--- config.mk ---
export PLATFORM = asap7
export DESIGN_NAME = cdma_despreader
export DESIGN_NICKNAME = d
export VERILOG_FILES = /design/src/rtl/cdma_pkg.sv /design/src/rtl/cdma_lfsr.sv /design/src/rtl/cdma_despreader.sv
export SDC_FILE = /design/constraint.sdc
export NUM_CORES = 1
export LEC_CHECK = 0
export BUFFER_PORTS_ARGS = -buffer_cell BUFx2_ASAP7_75t_R
export CAP_MARGIN = 20
export CORE_MARGIN = 1
export CORE_UTILIZATION = 55
export CORNER = TC
export DETAILED_ROUTE_END_ITERATION = 12
export PLACE_DENSITY = 0.83
export SYNTH_ARGS = -nofsm -noshare
export SYNTH_HDL_FRONTEND = slang
export SYNTH_SLANG_ARGS = --single-unit
--- constraint.sdc ---
# times in ps, capacitances in fF
create_clock -name clk -period 320 [get_ports clk]
set_clock_uncertainty 10 [all_clocks]
set_input_delay 32 -clock clk [delete_from_list [all_inputs] [get_ports clk]]
set_output_delay 32 -clock clk [all_outputs]
set_load 1 [all_outputs]
--- src/rtl/cdma_pkg.sv ---
// cdma_pkg: constants shared by the CDMA spreader and despreader so both ends
// generate the same PN sequence from the same seed.
package cdma_pkg;

    localparam int                 LFSR_W         = 5;
    localparam logic [LFSR_W-1:0]  TAPS_DEFAULT   = 5'b10100;   // x^5 + x^3 + 1
    localparam int                 CHIPS_DEFAULT  = 32;
    localparam int                 LOCK_N_DEFAULT = 4;
    localparam int                 MARGIN_DEFAULT = 4;

    // An all-zero LFSR would lock up, so a zero seed is replaced by this value.
    localparam logic [LFSR_W-1:0]  SEED_ZERO_SUB  = 5'b00001;

    typedef enum logic [0:0] {
        ST_IDLE = 1'b0,
        ST_RUN  = 1'b1
    } rx_state_e;

endpackage

--- src/rtl/cdma_lfsr.sv ---
// cdma_lfsr: Fibonacci LFSR PN generator, right-shifting, PN chip = bit 0.
// Shared by spreader and despreader. Reset (active-high, async) loads 1.
module cdma_lfsr
    import cdma_pkg::*;
#(
    parameter int           W    = LFSR_W,
    parameter logic [W-1:0] TAPS = W'(TAPS_DEFAULT)
) (
    input  logic         clk,
    input  logic         rst_n,     // active-high despite the name
    input  logic         load,
    input  logic [W-1:0] seed,
    input  logic         advance,
    output logic         pn
);

    localparam logic [W-1:0] ZSUB = W'(SEED_ZERO_SUB);

    logic [W-1:0] lfsr_q;
    logic [W-1:0] lfsr_d;

    // Next LFSR value: seed load has priority, otherwise shift when advancing.
    always_comb begin
        lfsr_d = lfsr_q;
        if (load) begin
            lfsr_d = (seed == {W{1'b0}}) ? ZSUB : seed;
        end else if (advance) begin
            lfsr_d = {^(lfsr_q & TAPS), lfsr_q[W-1:1]};
        end else begin
            lfsr_d = lfsr_q;
        end
    end

    // LFSR state register.
    always_ff @(posedge clk or posedge rst_n) begin
        if (rst_n) begin
            lfsr_q <= ZSUB;
        end else begin
            lfsr_q <= lfsr_d;
        end
    end

    assign pn = lfsr_q[0];

endmodule

--- src/rtl/cdma_despreader.sv ---
// cdma_despreader: XORs received chips with the regenerated PN sequence,
// majority-votes each CHIPS-long bit period and strobes the recovered bit.
// Optional lock tracking is compiled in with `define CDMA_RX_LOCK_EN.
module cdma_despreader
    import cdma_pkg::*;
#(
    parameter int                LFSR_W = cdma_pkg::LFSR_W,
    parameter logic [LFSR_W-1:0] TAPS   = LFSR_W'(TAPS_DEFAULT),
    parameter int                CHIPS  = CHIPS_DEFAULT,
    parameter int                LOCK_N = LOCK_N_DEFAULT,
    parameter int                MARGIN = MARGIN_DEFAULT
) (
    input  logic              clk,
    input  logic              rst_n,     // active-high despite the name
    input  logic              chip_in,
    input  logic [LFSR_W-1:0] seed,
    input  logic              load,
    output logic              bit_out,
    output logic              bit_valid,
    output logic              tie,
    output logic              lock
);

    localparam int                CNT_W     = $clog2(CHIPS);
    localparam int                AGR_W     = $clog2(CHIPS + 1);
    localparam logic [CNT_W-1:0]  LAST_CHIP = CNT_W'(CHIPS - 1);
    localparam logic [AGR_W-1:0]  HALF      = AGR_W'(CHIPS / 2);

    rx_state_e         state_q, state_d;
    logic [CNT_W-1:0]  chip_cnt_q, chip_cnt_d;
    logic [AGR_W-1:0]  agree_q, agree_d;
    logic              bit_out_q, bit_out_d;
    logic              bit_valid_q, bit_valid_d;
    logic              tie_q, tie_d;
    logic              pn_s;
    logic              advance_s;
    logic              last_s;
    logic [AGR_W-1:0]  sum_s;

    assign advance_s = (state_q == ST_RUN) && !load;
    assign last_s    = advance_s && (chip_cnt_q == LAST_CHIP);
    // Agreement so far plus the chip currently on the input.
    assign sum_s     = agree_q + {{(AGR_W-1){1'b0}}, ~(chip_in ^ pn_s)};

    cdma_lfsr #(
        .W    (LFSR_W),
        .TAPS (TAPS)
    ) u_lfsr (
        .clk     (clk),
        .rst_n   (rst_n),
        .load    (load),
        .seed    (seed),
        .advance (advance_s),
        .pn      (pn_s)
    );

    // Correlation and bit decision; load realigns and discards a partial bit.
    always_comb begin
        state_d     = state_q;
        chip_cnt_d  = chip_cnt_q;
        agree_d     = agree_q;
        bit_out_d   = bit_out_q;
        tie_d       = tie_q;
        bit_valid_d = 1'b0;
        if (load) begin
            state_d    = ST_RUN;
            chip_cnt_d = {CNT_W{1'b0}};
            agree_d    = {AGR_W{1'b0}};
        end else begin
            case (state_q)
                ST_RUN: begin
                    if (chip_cnt_q == LAST_CHIP) begin
                        chip_cnt_d  = {CNT_W{1'b0}};
                        agree_d     = {AGR_W{1'b0}};
                        bit_valid_d = 1'b1;
                        if (sum_s < HALF) begin
                            bit_out_d = 1'b1;
                            tie_d     = 1'b0;
                        end else if (sum_s > HALF) begin
                            bit_out_d = 1'b0;
                            tie_d     = 1'b0;
                        end else begin
                            tie_d     = 1'b1;
                        end
                    end else begin
                        chip_cnt_d = chip_cnt_q + {{(CNT_W-1){1'b0}}, 1'b1};
                        agree_d    = sum_s;
                    end
                end
                default: begin
                    state_d = state_q;
                end
            endcase
        end
    end

    // Datapath and output registers.
    always_ff @(posedge clk or posedge rst_n) begin
        if (rst_n) begin
            state_q     <= ST_IDLE;
            chip_cnt_q  <= {CNT_W{1'b0}};
            agree_q     <= {AGR_W{1'b0}};
            bit_out_q   <= 1'b0;
            bit_valid_q <= 1'b0;
            tie_q       <= 1'b0;
        end else begin
            state_q     <= state_d;
            chip_cnt_q  <= chip_cnt_d;
            agree_q     <= agree_d;
            bit_out_q   <= bit_out_d;
            bit_valid_q <= bit_valid_d;
            tie_q       <= tie_d;
        end
    end

    assign bit_out   = bit_out_q;
    assign bit_valid = bit_valid_q;
    assign tie       = tie_q;

`ifdef CDMA_RX_LOCK_EN
    localparam int               SC_W     = $clog2(LOCK_N + 1);
    localparam logic [SC_W-1:0]  LOCK_MAX = SC_W'(LOCK_N);
    localparam logic [AGR_W-1:0] MARGIN_V = AGR_W'(MARGIN);

    logic [SC_W-1:0]  strong_cnt_q, strong_cnt_d;
    logic             lock_q, lock_d;
    logic [AGR_W-1:0] dev_s;
    logic             strong_s;

    assign dev_s    = (sum_s >= HALF) ? (sum_s - HALF) : (HALF - sum_s);
    assign strong_s = (dev_s >= MARGIN_V);

    // Count consecutive strong decisions; any weak or tie decision resets.
    always_comb begin
        strong_cnt_d = strong_cnt_q;
        lock_d       = lock_q;
        if (load) begin
            strong_cnt_d = {SC_W{1'b0}};
            lock_d       = 1'b0;
        end else if (last_s) begin
            if (strong_s) begin
                if (strong_cnt_q != LOCK_MAX) begin
                    strong_cnt_d = strong_cnt_q + {{(SC_W-1){1'b0}}, 1'b1};
                end else begin
                    strong_cnt_d = strong_cnt_q;
                end
                lock_d = (strong_cnt_d == LOCK_MAX);
            end else begin
                strong_cnt_d = {SC_W{1'b0}};
                lock_d       = 1'b0;
            end
        end else begin
            strong_cnt_d = strong_cnt_q;
        end
    end

    // Lock tracking registers.
    always_ff @(posedge clk or posedge rst_n) begin
        if (rst_n) begin
            strong_cnt_q <= {SC_W{1'b0}};
            lock_q       <= 1'b0;
        end else begin
            strong_cnt_q <= strong_cnt_d;
            lock_q       <= lock_d;
        end
    end

    assign lock = lock_q;
`else
    assign lock = 1'b0;
`endif

endmodule

## After elaboration in Yosys (flattened, before gate mapping)

Cells that the tools add are included.

| word-level totals | value |
|---|---|
| register bits | 20 |
| word-level logic and storage cells | 40 |
| output and inout port bits | 4 |
| bits of input ports | 9 |

| cells by class | value |
|---|---|
| magnitude comparators | 2 |
| bitwise operators | 3 |
| equality and inequality tests | 1 |
| add/sub/neg operators | 2 |
| reduce and logical (&&, ||, !) cells | 9 |
| mux-type cells | 16 |

Operators with widths:

| kind | number |
|---|---|
| $mux W5 | 6 |
| $mux W6 | 3 |
| $mux W1 | 7 |
| $add A6 B1 Y6 | 1 |
| $gt A6 B5 Y1 const B | 1 |
| $lt A6 B5 Y1 const B | 1 |
| $reduce_bool A2 Y1 | 3 |
| $add A5 B1 Y5 const B | 1 |
| $eq A5 B5 Y1 const B | 1 |
| $logic_not A5 Y1 | 1 |
| $reduce_xor A5 Y1 | 1 |
| $reduce_and A4 Y1 | 1 |
| $reduce_and A3 Y1 | 1 |
| $not A1 Y1 | 2 |
| $logic_and A1 B1 Y1 | 1 |
| $logic_not A1 Y1 | 1 |
| $xor A1 B1 Y1 | 1 |

## Depth between registers and ports, before layout

Gate-level depths: netlist (run 1).

| depth | value |
|---|---|
| depth in word-level cells | 6 |
| depth in mapped cells | 6 |
| depth with buffers taken out | 4 |

## By module

A second synthesis (run 1) with hierarchy kept.

| unflattened totals | value |
|---|---|
| cell total of the unflattened synthesis | 126 |
| area total of the unflattened synthesis | 17.481 sq um |

By module, submodules not included:

| module | sequential area each (sq um) | instances | cells an instance | area each (sq um) |
|---|---|---|---|---|
| cdma_despreader | 5.686 | 1 | 92 | 13.122 |
| cdma_lfsr | 1.895 | 1 | 34 | 4.359 |

## Worst setup path before layout (run 1)

Ideal clock, no wire load.

| timing path | value |
|---|---|
| path kind | reg2reg |
| start point | register chip_cnt_q[2] |
| end point | register bit_out_q (netlist: bit_out) |
| period minus slack after synthesis | 241.1 ps |
| data arrival time | 212.2 ps |
| cell stages (with the launch flop) | 5 |
| slack | 78.9 ps |
| data required time | 291.1 ps |
| path through | DFFASRHQNx1 OR5x1 OR3x1 AOI211x1 OA21x2 |

| between the ends | value |
|---|---|
| longest elaborated chain between the ends | 2 |

Ends and longest elaborated chain:

| item | RTL line | source |
|---|---|---|
| start: declaration | cdma_despreader.sv:30 | `logic [CNT_W-1:0] chip_cnt_q, chip_cnt_d;` |
| start signal: assignment | cdma_despreader.sv:101 | `chip_cnt_q <= {CNT_W{1'b0}};` |
| start signal: assignment | cdma_despreader.sv:108 | `chip_cnt_q <= chip_cnt_d;` |
| $eq A5 B5 Y1 | cdma_despreader.sv:72 | `if (chip_cnt_q == LAST_CHIP) begin` |
| $reduce_and A4 Y1 (no line) | n/a |  |
| end signal: assignment | cdma_despreader.sv:110 | `bit_out_q <= bit_out_d;` |
| end: declaration | cdma_despreader.sv:32 | `logic bit_out_q, bit_out_d;` |

No other way between the ends.
A chain may end at the register's enable or synchronous reset.

## Final worst setup path (run 1)

Ends and elaborated chain as after synthesis.

==> out/qor.yml, run 1 <==
worst_hold_path:
  holdPathStages: 2
  hp-class: "input port to flop"
final_layout:
  area_delta_synth_final_pct: 19.5
  nets: 156
  layout-drive-gt1-share_pct: 24.0
  diodes: 0
  post-route-util_pct: 69.4
global_routing:
  overflow: 0
  grt_pass1_vias: 1027
  grt_use_total_pct: 6.28
  grt_pass1_wl_um: 420
  grt_max_degree: 21
synth:
  yosysWarnings: 1
  synth.top_cell.area_share_pct: 48.1
  yosysSeqAreaShare_pct: 48.1
  syn-instance-count: 112
  synth_top_area_cell: "DFFASRHQNx1"
  synthDistinctLibCells: 25
  ys_top_cells_by_area: "DFFASRHQNx1 (48%), AO21x1 (7.2%), INVx1 (5.0%)"
  synth_area_um2: 15.8
  postSynthAreaPerCell_um2: 0.141
  ys_ff_latch: 20
  synth_ff_type: "DFFASRHQNx1"
  synthArstFlopShare_pct: 100
route:
  m4_length_um: 27
  wl_m3_um: 126
  wl_m2_um: 92
  wirelength_um: 250
  viasPerCell: 5.78
  first_iter_violations: 24
  final_antenna_net_count: 0
  dr.pass1.iters: 4
  wl_per_cell_um: 1.36
  drcViolationCount: 0
  vias: 1064
sta:
  relSlewSlack_pct: 47.0
  tightest_slew_ps: 170
  report.final.hold_viol_count: 0
  slew_viol_final: 0
  finalCritPeriodShare_pct: 79.5
  finalCriticalPeriod_ps: 254
  rsz0062_at_grt: "false"
  setup_viol: 0
  finalSetupTns_ps: 0
  fmax_ghz: 3.93
cts:
  clock-sinks: 20
  clockBufferDepth: 2
  cts_setup_buffers: 0
  htree_levels: 1
  cts.clk_slew.worst_paths_ps: 36
  clock_latency_ps: 47
  cts_buffers: 3
  cts_tree: "built"
  cts_root_buf: "BUFx2"
placement:
  portBuffers: 11
  dp_hpwl_um: 187
  gp_congestion: 0.521
pwr:
  p_seq_share_pct: 47.2
  intPower_mw: 0.0866
  combinationalPowerShare_pct: 19.0
  clockPowerShare_pct: 33.8
  ir_worst_vdd_uv: 3320
  p_sw_share_pct: 31.8
  leakage_nw: 12.0
  p_per_area_mw_per_mm2: 6730
  p_switching_mw: 0.0404
worst_setup_path:
  critPathRequiredTime_ps: 341
  setup.worst_path.start_class: "flop"
  crit_type: "flop to flop"
  arrival_ps: 276
  cp_max_fo: 4
  cp-end-kind: "flop"
  r2r_cells: 4
floorplanning:
  num_rows: 19
  die_w_um: 7.36
  die_area_um2: 54.1
  core_um2: 27.1
  start_util_pct: 58.1
  fp.dieH_um: 7.36
  num_io_pins: 13
run:
  cap_violations: 0
outcome:
  outcome: "finished clean"
final timing paths:
check,start,end,slack (ps)
worst min-delay path,load,u_lfsr.lfsr_q[2]$_DFFE_PP0P_,2
worst max-delay path,chip_cnt_q[2]$_DFFE_PP0P_,bit_out$_DFFE_PP0P_,66
min in group asynchronous,rst_n,bit_valid$_DFF_PP0_,11
worst max register to register,chip_cnt_q[2]$_DFFE_PP0P_,bit_out$_DFFE_PP0P_,66
worst min register to register,tie$_DFFE_PP0P_,tie$_DFFE_PP0P_,48
max in group asynchronous,rst_n,u_lfsr.lfsr_q[0]$_DFFE_PP1P_,215
layout make-up:
cell class	instances	area (um^2)
Clock buffer	4	0.394
Fill cell	153	8.30
Inverter	18	0.787
Multi-Input combinational cell	67	6.88
Sequential cell	20	7.58
Tap cell	38	1.11
Tie cell	21	0.919
Timing Repair Buffer	16	1.18
Yosys cell counts, drive strengths merged, types with 2 or more instances:
cell type,count
OR4,3
OA211,4
NOR2,3
AND3,8
BUF,5
OR5,2
OR3,5
DFFASRHQN,20
OAI21,3
AO21,13
AND4,4
XOR2,4
AND5,2
INV,18
AND2,6
NAND2,4
flip-flops by register name, summed over array words and instances (netlist names):
name,count
state_q,1
u_lfsr.lfsr_q,5
bit_valid,1
chip_cnt_q,5
tie,1
agree_q,6
bit_out,1
worst max-delay path, stage by stage (launching register included):
cell and delay (ps):
DFFASRHQNx1 80, OR5x1 54, OR3x1 42, AOI211x1 26
OA21x2 27
repair_timing:
item,CTS,global route
hold buffers,4,0
hold endpoints to repair,4,0
gates resized for setup,0,0
logic make-up after synthesis:
group,after synthesis,synth area share [%]
buffers and inverters,23,7.76
AND/OR/NAND/NOR,37,21.9
XOR/XNOR,5,5.18
AO/OA/AOI/OAI,25,16.5
other,2,0.555
flip-flops,20,48.1
layer usage:
| metal | up-vias | part of all wire (%) | track usage, % |
|---|---|---|---|
| M3 | 61 | 50 | 13.4 |
| M1 | 429 | - | - |
| M2 | 570 | 37 | 12.9 |
| M5 | 0 | 1.2 | 1.73 |
| M4 | 4 | 11 | 2.58 |
| M7 | - | 0 | 0 |
| M6 | 0 | 0 | 0 |
per-stage QoR:
stage / power [mW] / cell area (um^2) / worst slack [ps] / hold WS, ps / cells
after floorplan: 0.0811 / 16.6 / 78.9 / 29.1 / 131
after global placement: 0.0842 / 18.2 / 73.4 / 47.0 / 176
after detailed placement: 0.0847 / 18.2 / 69.4 / 47.3 / 176
after CTS: 0.127 / 18.9 / 64.4 / 1.50 / 184
after global routing: 0.131 / 18.9 / 58.7 / 0.363 / 184
final: 0.127 / 18.9 / 65.5 / 2.09 / 184
cells in the final DEF, fill, tap and decap left out, types with 4 or more instances in the layout:
cell,count
INVx1,18
AND2x2,6
OA211x2,4
TIEHIx1,20
AO21x1,13
XOR2x2,4
AND4x1,4
AND3x1,8
DFFASRHQNx1,20
NAND2x1,4
OR3x1,5
BUFx2,18
power by group through the flow:
stage	clock (mW)	combinational (mW)	sequential [mW]
2_1_floorplan	0	0.0201	0.0610
3_3_place_gp	0	0.0228	0.0614
3_5_place_dp	0	0.0230	0.0616
4_1_cts	0.0435	0.0240	0.0598
5_1_grt	0.0454	0.0253	0.0601
6_report	0.0429	0.0241	0.0599
Note: power is estimated with default switching activity, not from simulation.
==> run 2, diff against run 1 <==
- CORE_UTILIZATION: 55 -> 52
- PLACE_DENSITY: 0.83 -> 0.82
- clock period: 320 -> 220 ps (I/O delays scaled with it)
==> run 2 against run 1 <==
The flow now finishes with violations (setup timing). Critical endpoint is now chip_cnt_q[4]$_DFFE_PP0P_. Die area increased by 4.2%. Largest cell class unchanged. Sequential share of layout area shrank 4.7 points. Cell count increased by 16%. Global-route usage up 0.38 points. Worst setup slack worse by 85 ps. Maximum frequency up 6.2%. Non-clock buffer count up 27. Critical path type unchanged. Clock-buffer cell count did not move. Highest routed layer unchanged.
==> out/qor.yml, run 2 (synthesis results as in run 1) <==
outcome:
  outcome: "complete, but fails checks"
  failed_checks: "setup timing"
final_layout:
  nets: 183  # +17%
  diodes: 0  # unchanged
  largest_register_ffs: 6  # unchanged
  final_common_cell: "BUFx2"
  layout_common_cells: "BUFx2 (28), DFFASRHQNx1 (20), TIEHIx1 (20)"
  top_regs: "agree_q x6, chip_cnt_q x5, u_lfsr.lfsr_q x5"
  top_register: "agree_q"
  layout.cells.non_filler: 213  # +16%
  layout-drive-gt1-share_pct: 36.4  # +12 points
  area_delta_synth_final_pct: 35.4
  fin_area_um2: 21.4  # +13%
global_routing:
  grt_use_total_pct: 6.66  # +0.38 points
  grt_pass1_vias: 1193  # +16%
  overflow: 0  # unchanged
  grt_pass1_wl_um: 489  # +16%
  grt_max_degree: 12  # -43%
cts:
  cts_tree: "built"
  clockBufferDepth: 2  # unchanged
  clock_latency_ps: 47  # about the same
  cts_buffers: 3  # unchanged
  cts.clk_slew.worst_paths_ps: 35  # about the same
  cts_root_buf: "BUFx2"
  htree_levels: 1  # unchanged
  clock-sinks: 20  # unchanged
sta:
  finalSetupTns_ps: -98.0  # -98.0 ps
  relSlewSlack_pct: 69.3  # +22 points
  tightest_slew_ps: 98.3  # -71.3 ps
  report.final.hold_viol_count: 0  # unchanged
  setup_viol: 9  # +9
  rsz0062_at_grt: "true"
  finalCriticalPeriod_ps: 240  # -14.9 ps
  fmax_ghz: 4.17  # +6.2%
  finalCritPeriodShare_pct: 109  # +29 points
  worst_slack_ps: -19.6  # -85.1 ps
  slew_viol_final: 0  # unchanged
route:
  wl_per_cell_um: 1.38  # +1.9%
  final_antenna_net_count: 0  # unchanged
  wl_m3_um: 157  # +25%
  vias: 1214  # +14%
  first_iter_violations: 14  # -42%
  m4_length_um: 24  # -11%
  viasPerCell: 5.70  # -1.4%
  drcViolationCount: 0  # unchanged
  wirelength_um: 295  # +18%
  wl_m2_um: 107  # +16%
  dr.pass1.iters: 2  # -2
worst_hold_path:
  hp-class: "input port to flop"
worst_setup_path:
  setup.worst_path.start_class: "flop"
  crit_type: "flop to flop"
  rrSetupSlack_ps: -20  # -85 ps
  cp_max_fo: 3  # -1
  arrival_ps: 265  # -11 ps
  cp-end-kind: "flop"
  critPathRequiredTime_ps: 245  # -96 ps
floorplanning:
  fp.dieH_um: 7.51  # +2.1%
  num_rows: 20  # +1
  die_w_um: 7.51  # +2.1%
  core_um2: 29.5  # +8.5%
  start_util_pct: 53.6  # -4.5 points
  die_area_um2: 56.4  # +4.2%
  num_io_pins: 13  # unchanged
placement:
  placed_cells: 190  # +8.0%
  portBuffers: 11  # unchanged
  placed_cell_area_um2: 19.3  # +6.4%
  dp_hpwl_um: 220  # +18%
  gp_congestion: 0.506  # -2.9%
pwr:
  p_total_mw: 0.198  # +56%
  p_per_area_mw_per_mm2: 9290  # +38%
  leakage_nw: 15.7  # +31%
  ir_worst_vdd_uv: 5910  # +78%
run:
  cap_violations: 0  # unchanged
-- run 2: where the power goes --
part	total (mW)	leakage, nW	internal (mW)	switching [mW]
Combinational	0.0498	12.0	0.0271	0.0227
Clock	0.0626	0.443	0.0293	0.0333
Sequential	0.0860	3.20	0.0796	0.00634
Total	0.198	15.7	0.136	0.0623
-- run 2: final cells by class --
cell class	instances	area, um^2
inverter	18	0.787
tap	40	1.17
fill	152	8.09
timing repair buffer	43	3.51
tie	21	0.919
clock buffer	4	0.394
multi-input combinational	67	7.00
sequential	20	7.58
-- run 2: repair_timing --
action,CTS,global route
hold buffers,14,0
gates cloned,0,0
setup endpoints to repair,9,12
setup buffers,1,4
pin swaps,5,2
gates resized for setup,1,1
endpoints found under the hold margin,14,0
-- run 2: path summary, 6_finish.rpt --
check | startpoint | to | depth (start not counted)
max | chip_cnt_q[0]$_DFFE_PP0P_ | chip_cnt_q[4]$_DFFE_PP0P_ | 5
min | load | u_lfsr.lfsr_q[3]$_DFFE_PP0P_ | 3
max reg2reg | chip_cnt_q[0]$_DFFE_PP0P_ | chip_cnt_q[4]$_DFFE_PP0P_ | 5
min reg2reg | tie$_DFFE_PP0P_ | tie$_DFFE_PP0P_ | 1
max in group asynchronous | rst_n | agree_q[5]$_DFFE_PP0P_ | 5
min in group asynchronous | rst_n | chip_cnt_q[1]$_DFFE_PP0P_ | 4
-- run 2: metal layers --
metal / global-route usage [%] / vias up / share of wire, %
M4: 1.89 / 6 / 8.1
M3: 14.1 / 60 / 53
M7: 0 / - / 0
M1: - / 482 / -
M5: 2.15 / 0 / 2.0
M6: 0 / 0 / 0
M2: 14.2 / 666 / 36
-- run 2: per-stage QoR --
| stage | worst slack, ps | hold slack (ps) | utilization, % |
|---|---|---|---|
| CTS | -18.6 | 8.52 | 71.1 |
| floorplan | -14.5 | 19.1 | - |
| detailed placement | -17.1 | 37.2 | 65.6 |
| global placement | -11.8 | 36.4 | 65.6 |
| finish | -19.6 | 8.97 | 72.5 |
| global route | -25.0 | 8.60 | 72.5 |
-- run 2: critical path: stages, from the launching register on --
cell	delay, ps
DFFASRHQNx1	72
BUFx3	26
OR3x1	32
OR3x1	34
XOR2x2	35
AND2x2	19
==> run 3, diff against run 2 <==
- CORE_ASPECT_RATIO: unset -> 0.9
==> run 3 against run 2 <==
The flow still finishes with violations (setup timing). First-iteration DRC count rose by 140%. Sequential power down 0.6%. Critical endpoint unchanged. Combinational power fell by 2%. Largest cell class unchanged. Routed wire length fell by 3.4%. Critical path depth stayed put. Clock power decreased by 27%.
==> out/qor.yml, run 3 (synthesis results as in run 1) <==
worst_setup_path:
  r2r_cells: 5  # unchanged
  cp.depth: 5  # unchanged
  critical_path.cell_chain: "BUFx3 -> OR3x1 -> OR3x1 -> XOR2x2 -> AND2x2"
  critPathBufInv: 1  # unchanged
  setup.worst_path.start_class: "flop"
  crit_type: "flop to flop"
  r2r-start: "chip_cnt_q[0]$_DFFE_PP0P_"
  arrival_ps: 258  # -7 ps
  crit_start: "chip_cnt_q[0]$_DFFE_PP0P_"
  critPathRequiredTime_ps: 243  # -2 ps
  cpLargestDelayFamily: "simple AND/OR/NAND/NOR gates"
  cp_slowest_cell: "DFFASRHQNx1"
  cp-end-kind: "flop"
  max_stage_delay_ps: 69  # -3 ps
  cpMostUsedCell: "OR3x1"
  cp_max_fo: 2  # -1
route:
  drcViolationCount: 0  # unchanged
  wl_m2_um: 96  # -10%
  viasPerCell: 5.86  # +2.9%
  final_antenna_net_count: 0  # unchanged
  m4_length_um: 33  # +38%
  wirelength_um: 285  # -3.4%
  dr.pass1.iters: 2  # unchanged
  vias: 1214  # unchanged
  wl_m3_um: 150  # -4.5%
  first_iter_violations: 34  # +20
  wl_per_cell_um: 1.38  # -0.59%
cts:
  clockBufferDepth: 2  # unchanged
  htree_levels: 1  # unchanged
  cts_buffers: 3  # unchanged
  clock_latency_ps: 45  # -2 ps
  clock-sinks: 20  # unchanged
  cts.clk_slew.worst_paths_ps: 32  # -3 ps
  cts_root_buf: "BUFx2"
  cts_tree: "built"
sta:
  finalCritPeriodShare_pct: 107  # -2.2 points
  rsz0062_at_grt: "true"
  slew_viol_final: 0  # unchanged
  fmax_ghz: 4.26  # +2.0%
  finalCriticalPeriod_ps: 235  # -4.80 ps
  relSlewSlack_pct: 80.9  # +12 points
  setup_viol: 8  # -1
  report.final.hold_viol_count: 0  # unchanged
  tightest_slew_ps: 61.1  # -37.2 ps
  hold-worst-slack_ps: 4.07  # -4.90 ps
  worst_slack_ps: -14.8  # +4.80 ps
pwr:
  leakage_nw: 15.2  # -2.7%
  ir_worst_vdd_uv: 4560  # -23%
  intPower_mw: 0.120  # -12%
  p_per_area_mw_per_mm2: 8600  # -7.4%
  p_switching_mw: 0.0599  # -3.9%
  combinationalPowerShare_pct: 27.2  # +2.1 points
  clockPowerShare_pct: 25.3  # -6.2 points
  p_sw_share_pct: 33.3  # +1.9 points
  p_seq_share_pct: 47.6  # +4.3 points
floorplanning:
  core_um2: 29.6  # +0.64%
  num_io_pins: 13  # unchanged
  die_w_um: 7.81  # +4.0%
  fp.dieH_um: 7.23  # -3.8%
  die_area_um2: 56.4  # about the same
  num_rows: 19  # -5.0%
  start_util_pct: 53.2  # -0.34 points
placement:
  dp_hpwl_um: 206  # -6.7%
  gp_congestion: 0.496  # -2.0%
  portBuffers: 11  # unchanged
global_routing:
  grt_use_total_pct: 6.83  # +0.17 points
  overflow: 0  # unchanged
  grt_pass1_vias: 1159  # -2.8%
  grt_max_degree: 21  # +9
  grt_pass1_wl_um: 492  # +0.61%
final_layout:
  post-route-util_pct: 70.6  # -1.9 points
  top_register: "agree_q"
  layout-drive-gt1-share_pct: 34.9  # -1.5 points
  area_delta_synth_final_pct: 32.6
  nets: 180  # -1.6%
  final_common_cell: "BUFx2"
  diodes: 0  # unchanged
  largest_register_ffs: 6  # unchanged
  layout_common_cells: "BUFx2 (24), DFFASRHQNx1 (20), TIEHIx1 (20)"
  top_regs: "agree_q x6, chip_cnt_q x5, u_lfsr.lfsr_q x5"
run:
  cap_violations: 0  # unchanged
outcome:
  failed_checks: "setup timing"
  outcome: "complete, but fails checks"
worst_hold_path:
  hp-class: "input port to asynchronous set/reset pin"
## run 3: final timing paths
kind / endpoint / slack (ps)
setup reg to reg: chip_cnt_q[4]$_DFFE_PP0P_ / -15
hold reg to reg: tie$_DFFE_PP0P_ / 47
max in group asynchronous: u_lfsr.lfsr_q[0]$_DFFE_PP1P_ / 153
min in group clk: u_lfsr.lfsr_q[3]$_DFFE_PP0P_ / 13
setup / recovery: chip_cnt_q[4]$_DFFE_PP0P_ / -15
hold / removal: bit_valid$_DFF_PP0_ / 4
## run 3: cell type report
type	count	area (um^2)
inverters	18	0.787
clock buffers	3	0.219
fillers	148	8.72
tie cells	21	0.919
flip-flops and latches	20	7.58
repair buffers	40	3.31
multi-input cells	67	7.00
well taps	38	1.11
## run 3: what timing repair did
| action | in CTS | in global routing |
|---|---|---|
| resized for setup | 2 | 1 |
| hold buffers | 10 | 0 |
| hold endpoints to repair | 24 | 0 |
| setup buffers | 4 | 0 |
| setup endpoints to repair | 9 | 11 |
| pin swaps | 3 | 1 |
## run 3: layer usage
layer	vias up	GRT usage, %	share of wire [%]
M4	4	2.47	12
M2	646	14.2	34
M1	475	-	-
M5	0	1.65	1.4
M7	-	0	0
M3	89	15.0	53
M6	0	0	0
## run 3: worst register-to-register path, stage by stage (launching register included)
cell and delay (ps):
DFFASRHQNx1 69, BUFx3 26, OR3x1 32, OR3x1 33, XOR2x2 35, AND2x2 19
## run 3: stage by stage
step	setup WS [ps]	cell area (um^2)	instances	total power, mW	setup TNS (ps)
floorplan	-14.5	16.6	131	0.118	-39.9
global placement	-10.4	19.4	190	0.129	-49.7
detailed placement	-17.8	19.4	190	0.130	-81.0
CTS	-15.2	20.9	207	0.179	-65.6
global route	-19.9	20.9	207	0.186	-119
finish	-14.8	20.9	207	0.180	-73.1
## run 3: power groups by stage
stage                     clock network, mW  registers, mW  logic, mW
after floorplan                           0         0.0887     0.0292
after global placement                    0         0.0879     0.0407
after detailed placement                  0         0.0881     0.0415
after CTS                            0.0460         0.0855     0.0473
after global routing                 0.0483         0.0859     0.0514
final                                0.0454         0.0855     0.0489
